## src/rtl/wb_arbiter2.sv

```systemverilog
// Two-master Wishbone arbiter.
//
// Shares one Wishbone master port on the interconnect between master 0 (CPU core)
// and master 1 (debugger UART master). A grant is held for the whole bus cycle
// (cyc high), so block transfers and read-modify-write sequences are atomic.
// Simultaneous requests from idle are resolved round-robin. A per-transfer
// timeout ends a strobe that is never acked with an error, so the debugger can
// always get the bus back.
//
// Ports:
//   clk_i, rst_i           clock, asynchronous active-low reset
//   m0_* / m1_* inputs     master address, write data, byte selects, we, cyc, stb
//   m0_dat_o / m1_dat_o    read data (both are copies of s_dat_i)
//   m0_ack_o / m1_ack_o    ack, routed to the granted master only
//   m0_err_o / m1_err_o    timeout error, routed to the granted master only
//   s_* outputs            muxed master signals towards the interconnect
//   s_dat_i, s_ack_i       read data and ack from the interconnect
//   gnt_o                  one-hot current grant (bit 0 = master 0)
//   timeout_o              one-cycle pulse on a forced termination
module wb_arbiter2 #(
    parameter int unsigned DW      = 16,
    parameter int unsigned AW      = 32,
    parameter int unsigned TIMEOUT = 255
) (
    input  logic            clk_i,
    input  logic            rst_i,

    input  logic [AW-1:0]   m0_adr_i,
    input  logic [DW-1:0]   m0_dat_i,
    input  logic [DW/8-1:0] m0_sel_i,
    input  logic            m0_we_i,
    input  logic            m0_cyc_i,
    input  logic            m0_stb_i,
    output logic [DW-1:0]   m0_dat_o,
    output logic            m0_ack_o,
    output logic            m0_err_o,

    input  logic [AW-1:0]   m1_adr_i,
    input  logic [DW-1:0]   m1_dat_i,
    input  logic [DW/8-1:0] m1_sel_i,
    input  logic            m1_we_i,
    input  logic            m1_cyc_i,
    input  logic            m1_stb_i,
    output logic [DW-1:0]   m1_dat_o,
    output logic            m1_ack_o,
    output logic            m1_err_o,

    output logic [AW-1:0]   s_adr_o,
    output logic [DW-1:0]   s_dat_o,
    output logic [DW/8-1:0] s_sel_o,
    output logic            s_we_o,
    output logic            s_cyc_o,
    output logic            s_stb_o,
    input  logic [DW-1:0]   s_dat_i,
    input  logic            s_ack_i,

    output logic [1:0]      gnt_o,
    output logic            timeout_o
);

    // The counter only ever reaches TIMEOUT-1 before clearing, so it never saturates.
    localparam int unsigned CW = $clog2(TIMEOUT + 1);
    localparam logic [CW-1:0] CntMax = CW'(TIMEOUT - 1);

    typedef enum logic [1:0] {StIdle, StGnt0, StGnt1} state_e;

    state_e        state_q, state_d;
    logic          last_q, last_d;   // master that most recently released the bus
    logic [CW-1:0] cnt_q, cnt_d;

    logic req_cyc;
    logic req_stb;
    logic timeout_now;

    // State, pointer and timeout counter registers
    always_ff @(posedge clk_i or negedge rst_i) begin
        if (!rst_i) begin
            state_q <= StIdle;
            last_q  <= 1'b1;          // master 0 wins the first tie
            cnt_q   <= '0;
        end else begin
            state_q <= state_d;
            last_q  <= last_d;
            cnt_q   <= cnt_d;
        end
    end

    // Next-state / grant logic
    always_comb begin
        state_d = state_q;
        last_d  = last_q;
        unique case (state_q)
            StIdle: begin
                if (m0_cyc_i && m1_cyc_i) begin
                    state_d = last_q ? StGnt0 : StGnt1;
                end else if (m0_cyc_i) begin
                    state_d = StGnt0;
                end else if (m1_cyc_i) begin
                    state_d = StGnt1;
                end
            end
            StGnt0: begin
                if (!m0_cyc_i) begin
                    last_d  = 1'b0;
                    // Hand straight over to a waiting master, no idle bubble
                    state_d = m1_cyc_i ? StGnt1 : StIdle;
                end
            end
            StGnt1: begin
                if (!m1_cyc_i) begin
                    last_d  = 1'b1;
                    state_d = m0_cyc_i ? StGnt0 : StIdle;
                end
            end
            default: state_d = StIdle;
        endcase
    end

    // Bus muxes driven from the registered grant
    always_comb begin
        s_adr_o = '0;
        s_dat_o = '0;
        s_sel_o = '0;
        s_we_o  = 1'b0;
        req_cyc = 1'b0;
        req_stb = 1'b0;
        unique case (state_q)
            StGnt0: begin
                s_adr_o = m0_adr_i;
                s_dat_o = m0_dat_i;
                s_sel_o = m0_sel_i;
                s_we_o  = m0_we_i;
                req_cyc = m0_cyc_i;
                req_stb = m0_stb_i;
            end
            StGnt1: begin
                s_adr_o = m1_adr_i;
                s_dat_o = m1_dat_i;
                s_sel_o = m1_sel_i;
                s_we_o  = m1_we_i;
                req_cyc = m1_cyc_i;
                req_stb = m1_stb_i;
            end
            default: ;
        endcase
    end

    // An ack in the threshold cycle wins over the timeout
    assign timeout_now = req_cyc & req_stb & ~s_ack_i & (cnt_q == CntMax);

    assign s_cyc_o   = req_cyc;
    assign s_stb_o   = req_cyc & req_stb & ~timeout_now;
    assign timeout_o = timeout_now;

    assign m0_dat_o = s_dat_i;
    assign m1_dat_o = s_dat_i;
    assign m0_ack_o = (state_q == StGnt0) & s_ack_i;
    assign m1_ack_o = (state_q == StGnt1) & s_ack_i;
    assign m0_err_o = (state_q == StGnt0) & timeout_now;
    assign m1_err_o = (state_q == StGnt1) & timeout_now;

    assign gnt_o = {state_q == StGnt1, state_q == StGnt0};

    // Counts wait cycles of the current strobe; an abandoned strobe (cyc or stb
    // dropped), an ack, a forced termination or a grant change all restart it.
    always_comb begin
        cnt_d = cnt_q;
        if (state_d != state_q) begin
            cnt_d = '0;
        end else if (!(req_cyc && req_stb) || s_ack_i || timeout_now) begin
            cnt_d = '0;
        end else begin
            cnt_d = cnt_q + CW'(1);
        end
    end

endmodule

```

## config.mk

```make
export PLATFORM = asap7
export DESIGN_NAME = wb_arbiter2
export DESIGN_NICKNAME = d
export VERILOG_FILES = /design/src/rtl/wb_arbiter2.sv
export SDC_FILE = /design/constraint.sdc
export NUM_CORES = 1
export LEC_CHECK = 0
export BUFFER_PORTS_ARGS = -buffer_cell BUFx3_ASAP7_75t_R
export CAP_MARGIN = 10
export CORE_ASPECT_RATIO = 1.25
export CORE_UTILIZATION = 30
export CORNER = TC
export CTS_BUF_LIST = BUFx8_ASAP7_75t_R BUFx16f_ASAP7_75t_R
export DETAILED_ROUTE_END_ITERATION = 16
export PLACE_DENSITY = 0.8
export RECOVER_POWER = 25
export SLEW_MARGIN = 30
export SYNTH_ARGS = -nofsm -noshare
export SYNTH_HDL_FRONTEND = slang
export SYNTH_SLANG_ARGS = --single-unit
```

## constraint.sdc

```tcl
# times in ps, capacitances in fF
create_clock -name clk_i -period 254 [get_ports clk_i]
set_clock_uncertainty 5 [all_clocks]
set_input_delay 50.8 -clock clk_i [delete_from_list [all_inputs] [get_ports clk_i]]
set_output_delay 50.8 -clock clk_i [all_outputs]
set_load 2 [all_outputs]
```

==> flow_metrics.env, run 1 <==
export IMPL_root_buffer="BUFx8"
export IMPL_syn_area_um2=19.2
export IMPL_firstDrtPassIters=3
export IMPL_wl_m4_um=121
export IMPL_stdcell_count=391
export IMPL_violations="negative setup slack"
export IMPL_internal_power_mw=0.217
export IMPL_fillers=344
export IMPL_rsz0062_at_grt="yes"
export IMPL_drt_iter0_drc=24
export IMPL_via_per_inst=6.10
export IMPL_place_ws_ps=-3.73
export IMPL_dp_hpwl_um=656
export IMPL_max_freq_mhz=3320
export IMPL_p_leak_nw=36.9
export IMPL_status="complete, but fails checks"
export IMPL_drc=0
export IMPL_areaGrowthSynthToFinish_pct=93.2
export IMPL_drive_gt1_share_pct=67.3
export IMPL_final_area_um2=37.0
export IMPL_numPortBuffers=168
export IMPL_fin_util_pct=60.6
export IMPL_synth_top_area_cell="AO22x1"
export IMPL_cts_buffers=3
export IMPL_routed_wl_m3_um=322
export IMPL_dieHeight_um=10.9
export IMPL_setup_ws_ps=-47.2
export IMPL_synthArstFlopShare_pct=100
export IMPL_p_comb_share_pct=70.6
export IMPL_crit_type="reg2out"
export IMPL_hold_ws_ps=20.3
export IMPL_syn_area_per_cell_um2=0.121
export IMPL_num_antenna_cells=0
export IMPL_slew_viol_final=0
export IMPL_grt_max_degree=32
export IMPL_core_um2=61.1
export IMPL_num_vias=2385
export IMPL_nets=453
export IMPL_place_area_um2=34.9
export IMPL_ys_warn_count=1
export IMPL_totalPowerFinal_mw=0.332
export IMPL_crit_path_end_kind="primary output"
export IMPL_post_synth_num_cell_types=23
export IMPL_cp_data_arrival_time_ps=245
export IMPL_grt_overflow=0
export IMPL_row_count=32
export IMPL_synth_top_cells_by_area="AO22x1 36%, DFFASRHQNx1 22%, BUFx2 16%"
export IMPL_clk_latency_ps=42
export IMPL_power_density_mw_per_mm2=8950
export IMPL_wl_um=794
export IMPL_clkTransAtPathRegs_ps=11
export IMPL_synth_ff_type="DFFASRHQNx1"
export IMPL_grt_pass1_wl_mm=1.18
export IMPL_routabilityCongestion=0.556
export IMPL_fin_crit_ps=301
export IMPL_post_route_period_util_pct=119
export IMPL_postRouteAntennaNets=0
export IMPL_worst_slew_pin_slew_ps=57.8
export IMPL_hold_class="in2async"
export IMPL_start_util_pct=31.4
export IMPL_ys_seq_area_share_pct=21.7
export IMPL_die_area_um2=100
export IMPL_synth_common_cells="52 x AO22x1, 43 x BUFx2, 11 x DFFASRHQNx1"
export IMPL_clock_sinks=11
export IMPL_dp_cells=376
export IMPL_routedWlPerCell_um=2.03
export IMPL_cts_path_max_buffers=2
export IMPL_power_share_clock_pct=17.6
export IMPL_hold_viol_final=0
export IMPL_dieWidth_um=9.15
export IMPL_htree_num_levels=1
export IMPL_seqPwrFrac_pct=11.8
export IMPL_synth_top_area_share_pct=35.6
export IMPL_ir_drop_uv=2010
export IMPL_grt_use_total_pct=9.17
export IMPL_post_synth_top_count_cell="AO22x1"
export IMPL_syn_inst=159
export IMPL_critical_path_required_ps=198
export IMPL_drv_cap=0
export IMPL_cts_tree="built"
export IMPL_cp_start_kind="flop"
export IMPL_p_sw_share_pct=34.5
export IMPL_ios=217
export IMPL_p_switching_mw=0.114
export IMPL_setup_tns_ps=-2497
export IMPL_slew_headroom_pct=81.9
export IMPL_synth_seq_cells=11
export IMPL_crit_fanout=5
export IMPL_first_global_vias=2157
export IMPL_drt_m2_wl_um=268
export IMPL_setup_viol=59
==> area by class of cell <==
| class | instances | area, µm² | share of cell area, % |
|---|---|---|---|
| tie | 11 | 0.481 | 1.30 |
| sequential | 11 | 4.17 | 11.3 |
| tap | 64 | 1.87 | 5.04 |
| clock inverter | 1 | 0.0437 | 0.118 |
| clock buffer | 3 | 0.525 | 1.42 |
| inverter | 7 | 0.335 | 0.905 |
| multi-input combinational | 96 | 11.7 | 31.5 |
| timing repair buffer | 198 | 17.9 | 48.4 |
==> kinds of logic after synthesis <==
logic type	synth area share, %
flops	21.7
xor+xnor	3.42
buf+inv	18.4
other cells	0.228
compound gates	41.3
simple gates	14.9
==> routing by layer <==
metal	up-vias	share of wire, %	track usage [%]
M1	893	-	-
M2	1142	34	19.1
M3	220	41	16.0
M4	111	15	5.12
M5	19	9.7	4.76
M6	0	0.50	0.637
M7	-	0	0
==> repair_timing <==
action                     CTS  global route
gates resized for setup      7             9
pin swaps                    6             1
setup buffers                2             7
setup endpoints to repair   59            61
hold buffers                 1             0
cloned                       1             2
hold endpoints to repair     4             0
==> power by group through the flow <==
stage	combinational [mW]	sequential [mW]	clock, mW
final	0.234	0.0390	0.0584
after global routing	0.244	0.0392	0.0605
after CTS	0.221	0.0393	0.0593
after detailed placement	0.217	0.0399	0
after global placement	0.215	0.0398	0
after floorplan	0.111	0.0401	0
==> flip-flops by register name, summed over array words and instances (netlist names) <==
name     cells
last_q       1
state_q      2
cnt_q        8
==> worst paths after layout <==
check | start | to | slack [ps] | cells after the start
setup / recovery | state_q[0] | m1_err_o | -47 | 5
hold / removal | rst_i | cnt_q[4] | 20 | 2
setup reg to reg | cnt_q[3] | cnt_q[6] | 4 | 5
hold reg to reg | cnt_q[0] | cnt_q[0] | 71 | 1
max in group asynchronous | rst_i | last_q | 191 | 2
min in group clk_i | m0_cyc_i | state_q[0] | 25 | 2
==> critical path: stages (launching register included) <==
cell and delay, ps:
DFFASRHQNx1 74, INVx2 20, AND4x1 35, OA211x2 37
AND2x4 22, BUFx6f 15
==> placed cells by master (no fill, tap or decap) <==
master | synthesis | layout
AO22x1 | 52 | 51
DFFASRHQNx1 | 11 | 11
INVx1 | 7 | 6
AO22x2 | 0 | 1
NOR3x1 | 1 | 1
OA21x2 | 5 | 5
AO21x1 | 1 | 1
AND2x4 | 0 | 4
XOR2x2 | 3 | 3
BUFx6f | 0 | 7
AND3x1 | 6 | 6
XNOR2x1 | 1 | 1
OR3x1 | 2 | 2
OA22x2 | 1 | 1
BUFx4 | 0 | 1
AND5x1 | 1 | 1
BUFx12f | 0 | 1
OAI21x1 | 2 | 2
AND4x1 | 6 | 6
BUFx4f | 0 | 2
BUFx2 | 43 | 2
TIEHIx1 | 1 | 11
INVx2 | 0 | 2
OR4x1 | 2 | 2
NAND2x1 | 2 | 2
BUFx3 | 1 | 185
BUFx8 | 0 | 3
OA211x2 | 1 | 1
AND3x2 | 1 | 1
NOR2x1 | 4 | 4
AND2x2 | 5 | 1
Note: power is estimated with default switching activity, not from simulation.
==> inputs of run 2 (changes only) <==
--- a/config.mk
+++ b/config.mk
@@ -13,5 +13,5 @@
 export CTS_BUF_LIST = BUFx8_ASAP7_75t_R BUFx16f_ASAP7_75t_R
 export DETAILED_ROUTE_END_ITERATION = 16
-export PLACE_DENSITY = 0.8
+export PLACE_DENSITY = 0.77
 export RECOVER_POWER = 25
 export SLEW_MARGIN = 30
==> constraint.sdc (replaced) <==
# times in ps, capacitances in fF
create_clock -name clk_i -period 310 [get_ports clk_i]
set_clock_uncertainty 5 [all_clocks]
set_input_delay 46.5 -clock clk_i [delete_from_list [all_inputs] [get_ports clk_i]]
set_output_delay 46.5 -clock clk_i [all_outputs]
set_load 2 [all_outputs]
==> run 2 against run 1 <==
Net effect: the flow now finishes without violations; cell count shrank 4.9%; routed wire length grew 1.8%; highest routed layer unchanged; sequential cell count is the same; global-route usage grew 0.49 points; register-to-register slack gained 35 ps; final area shrank 5.2%; critical endpoint unchanged; setup slack gained 52 ps; count of clock-buffer cells in the layout is the same; die area is the same.
==> flow_metrics.env, run 2 (synthesis results as in run 1) <==
export IMPL_via_per_inst=6.19
export IMPL_hold_ws_ps=15.8
export IMPL_reg_largest_list="cnt_q (8), state_q (2), last_q (1)"
export IMPL_dieHeight_um=10.9
export IMPL_dieWidth_um=9.15
export IMPL_ios=217
export IMPL_drt_iter0_drc=51
export IMPL_rsz0062_at_grt="yes"
export IMPL_setup_viol=0
export IMPL_cts_buffers=3
export IMPL_postRouteAntennaNets=0
export IMPL_drv_cap=0
export IMPL_hold_viol_final=0
export IMPL_cts_path_max_buffers=2
export IMPL_dp_hpwl_um=695
export IMPL_wl_um=808
export IMPL_areaGrowthSynthToFinish_pct=83.1
export IMPL_largest_register_ffs=8
export IMPL_ir_drop_uv=1750
export IMPL_cp_data_arrival_time_ps=253
export IMPL_fillers=309
export IMPL_slowest_stage="DFFASRHQNx1"
export IMPL_first_global_vias=2126
export IMPL_start_util_pct=31.4
export IMPL_nets=434
export IMPL_grt_overflow=0
export IMPL_largest_register="cnt_q"
export IMPL_numPortBuffers=168
export IMPL_status="finished clean"
export IMPL_row_count=32
export IMPL_cts_tree="built"
export IMPL_drive_gt1_share_pct=69.8
export IMPL_crit_family="simple AND/OR/NAND/NOR gates"
export IMPL_place_ws_ps=36.6
export IMPL_crit_type="reg2out"
export IMPL_crit_path_end_kind="primary output"
export IMPL_cp_slowest_stage_delay_ps=74
export IMPL_max_freq_mhz=3280
export IMPL_num_vias=2303
export IMPL_clkTransAtPathRegs_ps=11
export IMPL_register_area_um2=4.17
export IMPL_firstDrtPassIters=4
export IMPL_power_density_mw_per_mm2=7460
export IMPL_clk_latency_ps=42
export IMPL_routabilityCongestion=0.571
export IMPL_grt_max_degree=55
export IMPL_htree_num_levels=1
export IMPL_slew_viol_final=0
export IMPL_layout_commonest_cell="BUFx3"
export IMPL_fin_crit_ps=305
export IMPL_die_area_um2=100
export IMPL_stdcell_count=372
export IMPL_cp_start_kind="flop"
export IMPL_path_buf_inv=1
export IMPL_p_leak_nw=33.5
export IMPL_totalPowerFinal_mw=0.262
export IMPL_routedWlPerCell_um=2.17
export IMPL_multi_input_area_um2=11.7
export IMPL_critical_path_required_ps=259
export IMPL_core_um2=61.1
export IMPL_num_antenna_cells=0
export IMPL_layout_common_cells="173 x BUFx3, 37 x AO22x1, 15 x AO22x2"
export IMPL_dp_cells=361
export IMPL_worst_slew_pin_slew_ps=64.5
export IMPL_drc=0
export IMPL_setup_ws_ps=5.15
export IMPL_grt_use_total_pct=9.66
export IMPL_post_route_period_util_pct=98.3
export IMPL_hold_class="in2async"
export IMPL_clock_sinks=11
export IMPL_crit_chain="NOR2x1, AND5x1, OA211x2, AND2x2, BUFx6f"
export IMPL_grt_pass1_wl_mm=1.22
export IMPL_crit_fanout=4
export IMPL_root_buffer="BUFx8"
export IMPL_regToRegSetupSlack_ps=39
export IMPL_slew_headroom_pct=79.8
run 2: cell count changes in the layout (fill, tap and decap cells not counted), sizes merged:
| cell | before | now |
|---|---|---|
| BUF | 201 | 182 |
run 2: layer usage:
layer	track usage, %	wire [µm]	share of wire (%)	up-vias
M6	0.829	5	0.62	0
M1	-	-	-	854
M2	19.3	252	31	1080
M3	15.8	304	38	246
M5	5.64	89	11	21
M7	0	0	0	-
M4	6.96	156	19	102
run 2: path summary, 6_finish.rpt:
check,from,to,cells past startpoint
setup / recovery,cnt_q[2],m1_err_o,5
hold / removal,rst_i,cnt_q[5],2
setup reg to reg,cnt_q[1],cnt_q[6],5
hold reg to reg,cnt_q[3],cnt_q[3],2
max in group asynchronous,rst_i,last_q,2
min in group clk_i,m0_cyc_i,state_q[0],2
run 2: cell type report:
cell class                 count  area share, %
sequential                    11           11.9
tap                           64           5.32
timing repair buffer         179           45.5
clock inverter                 1          0.125
clock buffer                   3           1.50
multi-input combinational     96           33.3
inverter                       7          0.955
tie                           11           1.37
run 2: where the power goes:
| part | total (mW) | internal, mW | switching, mW |
|---|---|---|---|
| combinational | 0.182 | 0.107 | 0.0757 |
| clock | 0.0476 | 0.0333 | 0.0144 |
| sequential | 0.0320 | 0.0297 | 0.00237 |
run 2: stage by stage:
stage          area (µm²)  setup TNS (ps)  util, %
6_report             35.1               0     57.4
5_1_grt              35.1           -2.96     57.4
4_1_cts              34.5               0     56.4
3_5_place_dp         33.4               0     54.7
3_3_place_gp         33.4               0     54.7
2_1_floorplan        19.6               0        -
run 2: repair_timing:
action | in CTS | in global routing
hold buffers | 1 | 0
endpoints found under the hold margin | 11 | 0
resized for setup | 3 | 19
endpoints found under the setup margin | 43 | 54
pin swaps | 1 | 8
setup buffers | 3 | 3
==> inputs of run 3 (changes only) <==
CORE_UTILIZATION = 25   (was 30)
PLACE_DENSITY = 0.66   (was 0.77)
==> run 3 against run 2 <==
Net effect: count of clock-buffer cells in the layout unchanged; largest cell class unchanged; cell count up 1.3%; register-to-register slack better by 6 ps; die area up 16%; routed wire length down 5.7%; fmax up 0.13%; highest routed layer unchanged; utilization down 10 points; sequential cell count unchanged; worst hold slack better by 1.2 ps; first-iteration DRC count down 3.9%; non-clock buffer count down 1; clock power up 1%.
==> flow_metrics.env, run 3 (synthesis results as in run 1) <==
export IMPL_routabilityCongestion=0.555
export IMPL_power_density_mw_per_mm2=7320
export IMPL_drt_m2_wl_um=263
export IMPL_wl_m4_um=120
export IMPL_first_global_vias=2147
export IMPL_core_um2=73.5
export IMPL_clk_latency_ps=42
export IMPL_slew_headroom_pct=80.6
export IMPL_htree_num_levels=1
export IMPL_root_buffer="BUFx8"
export IMPL_ir_drop_uv=1730
export IMPL_crit_fanout=23
export IMPL_cts_buffers=3
export IMPL_cts_path_max_buffers=2
export IMPL_dieWidth_um=9.83
export IMPL_grt_use_total_pct=7.48
export IMPL_clkTransAtPathRegs_ps=12
export IMPL_routed_wl_m3_um=282
export IMPL_die_area_um2=116
export IMPL_largest_register="cnt_q"
export IMPL_cp_start_kind="flop"
export IMPL_via_per_inst=6.07
export IMPL_drc=0
export IMPL_crit_type="reg2out"
export IMPL_row_count=35
export IMPL_drv_cap=0
export IMPL_largest_register_ffs=8
export IMPL_setup_viol=0
export IMPL_clock_sinks=11
export IMPL_num_antenna_cells=0
export IMPL_final_area_um2=34.8
export IMPL_drt_iter0_drc=49
export IMPL_routedWlPerCell_um=2.02
export IMPL_fin_crit_ps=304
export IMPL_hold_viol_final=0
export IMPL_postRouteAntennaNets=0
export IMPL_wl_um=762
export IMPL_max_freq_mhz=3280
export IMPL_dp_cells=369
export IMPL_ios=217
export IMPL_grt_max_degree=24
export IMPL_dp_hpwl_um=659
export IMPL_cts_tree="built"
export IMPL_grt_overflow=0
export IMPL_start_util_pct=26.1
export IMPL_slew_viol_final=0
export IMPL_fillers=396
export IMPL_post_route_period_util_pct=98.2
export IMPL_firstDrtPassIters=3
export IMPL_numPortBuffers=168
export IMPL_stdcell_count=377
export IMPL_critical_path_required_ps=259
export IMPL_place_area_um2=33.8
export IMPL_hold_ws_ps=16.9
export IMPL_dieHeight_um=11.8
export IMPL_reg_largest_list="cnt_q (8), state_q (2), last_q (1)"
export IMPL_areaGrowthSynthToFinish_pct=81.6
export IMPL_totalPowerFinal_mw=0.255
export IMPL_status="finished clean"
export IMPL_layout_commonest_cell="BUFx3"
export IMPL_crit_path_end_kind="primary output"
export IMPL_num_vias=2287
export IMPL_layout_common_cells="174 x BUFx3, 52 x AO22x1, 11 x DFFASRHQNx1, 11 x TIEHIx1"
export IMPL_drive_gt1_share_pct=65.1
export IMPL_nets=433
export IMPL_rsz0062_at_grt="yes"
export IMPL_cp_data_arrival_time_ps=253
export IMPL_hold_class="in2async"
export IMPL_worst_slew_pin_slew_ps=62.1
export IMPL_p_leak_nw=32.1
export IMPL_grt_pass1_wl_mm=1.12
-- run 3: area by class of cell --
type	instances	area (µm²)	share of cell area [%]
clock inverters	1	0.0437	0.126
tie cells	11	0.481	1.38
clock buffers	3	0.525	1.51
well taps	70	2.04	5.86
multi-input cells	96	11.6	33.2
inverters	7	0.335	0.963
repair buffers	178	15.7	45.0
flip-flops and latches	11	4.17	12.0
-- run 3: critical path, cell delays in order (launching register included) --
cell and delay [ps]:
DFFASRHQNx1 64, BUFx3 30, AND2x4 28, BUFx6f 29, AO22x1 30, BUFx3 20
-- run 3: where the power goes --
group          leakage [nW]  internal (mW)  switching (mW)
Clock                 0.742         0.0333          0.0148
Combinational          29.7          0.102          0.0731
Sequential             1.62         0.0297         0.00180
-- run 3: timing repair --
action / in CTS / in global routing
hold endpoints to repair: 11 / 0
hold buffers: 1 / 0
setup endpoints to repair: 40 / 5
setup buffers: 2 / 1
pin swaps: 0 / 3
resized for setup: 3 / 2
cloned: 0 / 0
-- run 3: path summary, 6_finish.rpt --
check / from / endpoint / slack (ps) / cells past startpoint
min: rst_i / cnt_q[7] / 17 / 2
min in group clk_i: m0_cyc_i / state_q[0] / 20 / 2
max in group asynchronous: rst_i / last_q / 251 / 2
max: state_q[0] / s_adr_o[6] / 6 / 5
max reg2reg: cnt_q[1] / cnt_q[6] / 45 / 5
min reg2reg: cnt_q[3] / cnt_q[3] / 71 / 2
-- run 3: metal layers --
layer / up-vias / share of wire [%] / GRT usage [%]
M1: 853 / - / -
M2: 1085 / 35 / 15.9
M3: 222 / 37 / 13.0
M4: 105 / 16 / 4.09
M5: 22 / 12 / 3.80
M6: 0 / 0.66 / 0.655
M7: - / 0 / 0
-- run 3: through the flow --
step	setup slack (ps)	TNS, ps	utilization (%)
floorplan	46.4	0	-
global placement	44.8	0	46.0
detailed placement	43.7	0	46.0
CTS	3.02	0	47.2
global route	-1.57	-11.5	47.4
finish	5.54	0	47.4
